==> src/rtl/led_pkg.sv <==
// Shared types and helpers for the LED step sequencer.
// The step record is declared inside the top because its duration width is a top parameter.
package led_pkg;

    localparam int LED_W = 8;

    typedef enum logic {
        IDLE = 1'b0,
        PLAY = 1'b1
    } state_e;

    function automatic int calc_tick_div(input int clk_freq, input int tick_hz);
        return clk_freq / tick_hz;
    endfunction

endpackage

==> src/rtl/led_sequence_ctrl_tick_prescaler.sv <==
// Free-running divider: one-cycle tick every DIV clocks, restartable via clr.
module tick_prescaler #(
    parameter int DIV = 10
) (
    input  logic clk,
    input  logic rst,
    input  logic clr,
    output logic tick
);
    localparam int W = (DIV > 1) ? $clog2(DIV) : 1;

    logic [W-1:0] cnt_q, cnt_d;

    assign tick = (cnt_q == W'(DIV - 1));

    always_comb begin
        cnt_d = cnt_q + 1'b1;
        if (clr || tick) cnt_d = '0;
    end

    always_ff @(posedge clk or posedge rst) begin
        if (rst) cnt_q <= '0;
        else     cnt_q <= cnt_d;
    end

endmodule

==> src/rtl/led_sequence_ctrl.sv <==
// Plays a loaded table of (pattern, duration) steps on the LED bank, once or looped.
// Durations are counted in prescaler ticks; a zero duration still lasts one tick.
module led_sequence_ctrl
    import led_pkg::*;
#(
    parameter int CLK_FREQ  = 25_000_000,
    parameter int TICK_HZ   = 1000,
    parameter int NUM_STEPS = 8,
    parameter int DUR_W     = 16
) (
    input  logic                         clk,
    input  logic                         rst,
    input  logic                         cfg_valid,
    output logic                         cfg_ready,
    input  logic [$clog2(NUM_STEPS)-1:0] cfg_addr,
    input  logic [LED_W-1:0]             cfg_pattern,
    input  logic [DUR_W-1:0]             cfg_duration,
    input  logic                         cfg_last,
    input  logic                         start,
    input  logic                         stop,
    input  logic                         loop_en,
    output logic [LED_W-1:0]             leds,
    output logic                         busy,
    output logic [$clog2(NUM_STEPS)-1:0] step_idx,
    output logic                         done
);
    localparam int TICK_DIV = calc_tick_div(CLK_FREQ, TICK_HZ);
    localparam int IDX_W    = $clog2(NUM_STEPS);

    typedef struct packed {
        logic [LED_W-1:0] pattern;
        logic [DUR_W-1:0] duration;
    } step_t;

    state_e             state_q, state_d;
    step_t              tbl_q [NUM_STEPS];
    logic [IDX_W-1:0]   idx_q, idx_d, end_q, end_d, nxt;
    logic [DUR_W-1:0]   rem_q, rem_d;
    logic [LED_W-1:0]   leds_q, leds_d;
    logic               done_q, done_d;
    logic               tick, clr, wr_en;

    function automatic logic [DUR_W-1:0] step_ticks(input logic [DUR_W-1:0] d);
        return (d == '0) ? DUR_W'(1) : d;
    endfunction

    assign wr_en = cfg_valid && (state_q == IDLE);
    // stop beats start in IDLE, so a suppressed start must not disturb the prescaler
    assign clr   = (state_q == IDLE) && start && !stop;

    tick_prescaler #(.DIV(TICK_DIV)) u_prescaler (
        .clk  (clk),
        .rst  (rst),
        .clr  (clr),
        .tick (tick)
    );

    always_comb begin
        state_d = state_q;
        idx_d   = idx_q;
        end_d   = end_q;
        rem_d   = rem_q;
        leds_d  = leds_q;
        done_d  = 1'b0;
        nxt     = (idx_q == end_q) ? '0 : idx_q + 1'b1;
        case (state_q)
            IDLE: begin
                if (wr_en && cfg_last) end_d = cfg_addr;
                if (clr) begin
                    state_d = PLAY;
                    idx_d   = '0;
                    rem_d   = step_ticks(tbl_q[0].duration);
                    leds_d  = tbl_q[0].pattern;
                end
            end
            PLAY: begin
                if (stop) begin
                    state_d = IDLE;
                    idx_d   = '0;
                    leds_d  = '0;
                end else if (tick) begin
                    if (rem_q != DUR_W'(1)) begin
                        rem_d = rem_q - 1'b1;
                    end else if (idx_q != end_q || loop_en) begin
                        idx_d  = nxt;
                        rem_d  = step_ticks(tbl_q[nxt].duration);
                        leds_d = tbl_q[nxt].pattern;
                    end else begin
                        state_d = IDLE;
                        idx_d   = '0;
                        leds_d  = '0;
                        done_d  = 1'b1;
                    end
                end
            end
            default: state_d = IDLE;
        endcase
    end

    always_ff @(posedge clk or posedge rst) begin
        if (rst) begin
            state_q <= IDLE;
            idx_q   <= '0;
            end_q   <= '0;
            rem_q   <= '0;
            leds_q  <= '0;
            done_q  <= 1'b0;
        end else begin
            state_q <= state_d;
            idx_q   <= idx_d;
            end_q   <= end_d;
            rem_q   <= rem_d;
            leds_q  <= leds_d;
            done_q  <= done_d;
        end
    end

    always_ff @(posedge clk or posedge rst) begin
        if (rst) begin
            for (int i = 0; i < NUM_STEPS; i++) tbl_q[i] <= '0;
        end else if (wr_en) begin
            tbl_q[cfg_addr] <= '{pattern: cfg_pattern, duration: cfg_duration};
        end
    end

    assign leds      = leds_q;
    assign busy      = (state_q == PLAY);
    assign cfg_ready = (state_q == IDLE);
    assign step_idx  = idx_q;
    assign done      = done_q;

endmodule

==> config.mk <==
export PLATFORM = asap7
export DESIGN_NAME = led_sequence_ctrl
export DESIGN_NICKNAME = d
export VERILOG_FILES = /design/src/rtl/led_pkg.sv /design/src/rtl/led_sequence_ctrl_tick_prescaler.sv /design/src/rtl/led_sequence_ctrl.sv
export SDC_FILE = /design/constraint.sdc
export NUM_CORES = 1
export LEC_CHECK = 0
export BUFFER_PORTS_ARGS = -buffer_cell BUFx2_ASAP7_75t_R
export CORE_MARGIN = 2
export CORE_UTILIZATION = 61
export CORNER = BC
export DETAILED_ROUTE_END_ITERATION = 6
export GPL_TIMING_DRIVEN = 1
export PLACE_DENSITY = 0.92
export SYNTH_ARGS = -nofsm -noshare
export SYNTH_HDL_FRONTEND = slang
export SYNTH_SLANG_ARGS = --single-unit
==> constraint.sdc <==
# times in ps, capacitances in fF
create_clock -name clk -period 1184 [get_ports clk]
set_input_delay 177.6 -clock clk [delete_from_list [all_inputs] [get_ports clk]]
set_output_delay 177.6 -clock clk [all_outputs]
set_load 1 [all_outputs]
==> results.json <==
{
  "outcome": "complete, no violations",
  "ys_top_cells_by_count": "239 x DFFASRHQNx1, 239 x OA21x2, 223 x NAND2x1, 86 x BUFx2, 74 x AO21x1",
  "die_y_um": 21.8,
  "min_path_type": "flip-flop to flip-flop",
  "synthDistinctLibCells": 40,
  "ctsHoldBuffers": 0,
  "via_per_inst": 8.19,
  "die-area_sq_um": 476,
  "initial_utilization_pct": 62.3,
  "hold_violations": 0,
  "synthCells": 1275,
  "r2r_cells": 9,
  "fin_nets": 1544,
  "clock_tree.root_cell": "BUFx4",
  "core_sq_um": 311,
  "synth.top_cell.area_share_pct": 46.8,
  "cp.required_ps": 1006,
  "r2r-start": "step_idx[0]$_DFFE_PP0P_",
  "std_cell_rows": 65,
  "clk_pin_slew_ps": 14,
  "min_to": "leds[6]$_DFFE_PP0P_",
  "p_total_uw": 999,
  "totalWireLength_mm": 4.09,
  "grt_max_degree": 98,
  "io_buffers": 47,
  "synth-seq-area-share_pct": 46.8,
  "synth_top_area_cell": "DFFASRHQNx1",
  "async_reset_ff_share_pct": 100,
  "track_usage_pct": 10.1,
  "wl_per_cell_um": 2.47,
  "critPathLaunchType": "flip-flop",
  "clockBufferDepth": 3,
  "drc": 0,
  "post-route-period-util_pct": 43.2,
  "synth_flop_cell": "DFFASRHQNx1",
  "clock_skew_ps": 5.84,
  "crit_type": "flip-flop to output port",
  "leakage_uw": 0.107,
  "grt-ovfl-total": 0,
  "worst_ep_arrival_time_ps": 333,
  "drt_iter0_drc": 529,
  "final_core_util_pct": 68.4,
  "slew_headroom_pct": 6.66,
  "clock-sinks": 239,
  "numCtsBuffers": 27,
  "antenna_cells": 0,
  "yosysWarnings": 1,
  "die_x_um": 21.8,
  "critPathMaxFanout": 47,
  "worst-r2r-setup-slack_ps": 737,
  "fmax_ghz": 1.96,
  "cts-htree-levels": 1,
  "end_kind": "output port",
  "hp-start": "leds[6]$_DFFE_PP0P_",
  "dp.final_hpwl_mm": 2.77,
  "cts_resized": 0,
  "gp_congestion": 0.593,
  "grt_pass1_vias": 12100,
  "io_pins": 48,
  "yosys-top-cells-area": "DFFASRHQNx1 47%, OA21x2 13%, NAND2x1 10%",
  "synth_seq_cells": 239,
  "grt_pass1_wl_mm": 6.42,
  "setup_viol": 0,
  "rsz0062_at_grt": "no",
  "r2r-end": "rem_q[0]$_DFFE_PP0P_",
  "dr.pass1.iters": 6,
  "max-cap-violations": 0,
  "powerDensity_mw_per_mm2": 4700,
  "peakVddDrop_uv": 1140,
  "avgSynthCellArea_sq_um": 0.152,
  "vias": 13600,
  "tightest_slew_ps": 299,
  "drive_above_1_share_pct": 33.6,
  "fin_setup_tns_ps": 0,
  "whs_path_depth": 1,
  "syn_to_final_growth_pct": 9.81,
  "finalCriticalPeriod_ps": 511,
  "cts_tree": "done",
  "maxSlewViolCount": 0,
  "ant_nets": 0,
  "cts_setup_buffers": 0,
  "clkLatencyLatePin_ps": 74,
  "synth_area_sq_um": 194
}
==> cells in the final DEF, fill, tap and decap left out, types with 10 or more instances in the layout <==
| cell | n |
|---|---|
| OA21x2 | 239 |
| DFFASRHQNx1 | 239 |
| TIEHIx1 | 239 |
| NAND2x1 | 223 |
| AO21x1 | 74 |
| AND2x2 | 54 |
| BUFx2 | 54 |
| AND3x1 | 52 |
| INVx1 | 34 |
| BUFx8 | 33 |
| OA211x2 | 29 |
| NOR2x1 | 27 |
| OR3x1 | 24 |
| AO31x2 | 18 |
| AO221x1 | 17 |
| OR2x2 | 15 |
| OAI21x1 | 15 |
| AO22x1 | 14 |
| BUFx3 | 13 |
| OR4x1 | 12 |
| AND4x1 | 10 |
| AOI21x1 | 10 |
==> power breakdown <==
group,switching [uW],internal [uW]
clock network,107,145
logic,131,172
registers,68.3,375
total,306,692
==> how the worst max path moves through the flow <==
stage	from	endpoint	slack, ps	cells after the start
6_report	step_idx[1]$_DFFE_PP0P_	step_idx[1]	673	3
5_1_grt	step_idx[1]$_DFFE_PP0P_	step_idx[1]	666	3
4_1_cts	step_idx[0]$_DFFE_PP0P_	step_idx[0]	687	3
3_5_place_dp	step_idx[0]$_DFFE_PP0P_	rem_q[0]$_DFFE_PP0P_	749	9
3_3_place_gp	step_idx[0]$_DFFE_PP0P_	rem_q[0]$_DFFE_PP0P_	757	9
2_1_floorplan	rst	busy$_DFF_PP0_	552	1
==> state kept, by name, indices dropped and copies added, names as in the netlist <==
signal	cells
tbl_q	192
rem_q	16
u_prescaler.cnt_q	15
leds	8
end_q	3
step_idx	3
busy	1
done	1
==> critical path: stages, from the launching register on <==
cell and delay (ps):
DFFASRHQNx1 39, BUFx3 28, INVx1 125, BUFx2 34
==> cells by family after synthesis <==
| logic type | share of synthesized area [%] |
|---|---|
| buf+inv | 4.38 |
| flops | 46.8 |
| other cells | 0.0226 |
| xor+xnor | 1.49 |
| simple gates | 20.0 |
| compound gates | 27.3 |
==> cell type report <==
class / count / area [sq um]
tie: 239 / 10.5
fill: 1454 / 98.3
tap: 130 / 3.79
clock inverter: 2 / 0.160
timing repair buffer: 61 / 4.71
inverter: 35 / 1.56
sequential: 239 / 90.6
clock buffer: 44 / 6.82
multi-input combinational: 907 / 94.5
==> through the flow <==
step                      instances  hold slack [ps]  cell area (sq um)  worst slack [ps]
after floorplan                1513             38.0                204               552
after global placement         1611             40.6                206               757
after detailed placement       1611             42.2                206               749
after CTS                      1657             42.1                213               687
after global routing           1657             43.6                213               666
final                          1657             42.4                213               673
==> metal layers <==
metal  routed length (um)  track usage (%)  up-vias
M3                   2020             20.2     1297
M5                     97             1.75        2
M6                      2                0        0
M7                      0                0        -
M4                    677             2.43      101
M1                      -                -     4706
M2                   1300             24.8     7466
(Power assumes the default switching activity.)
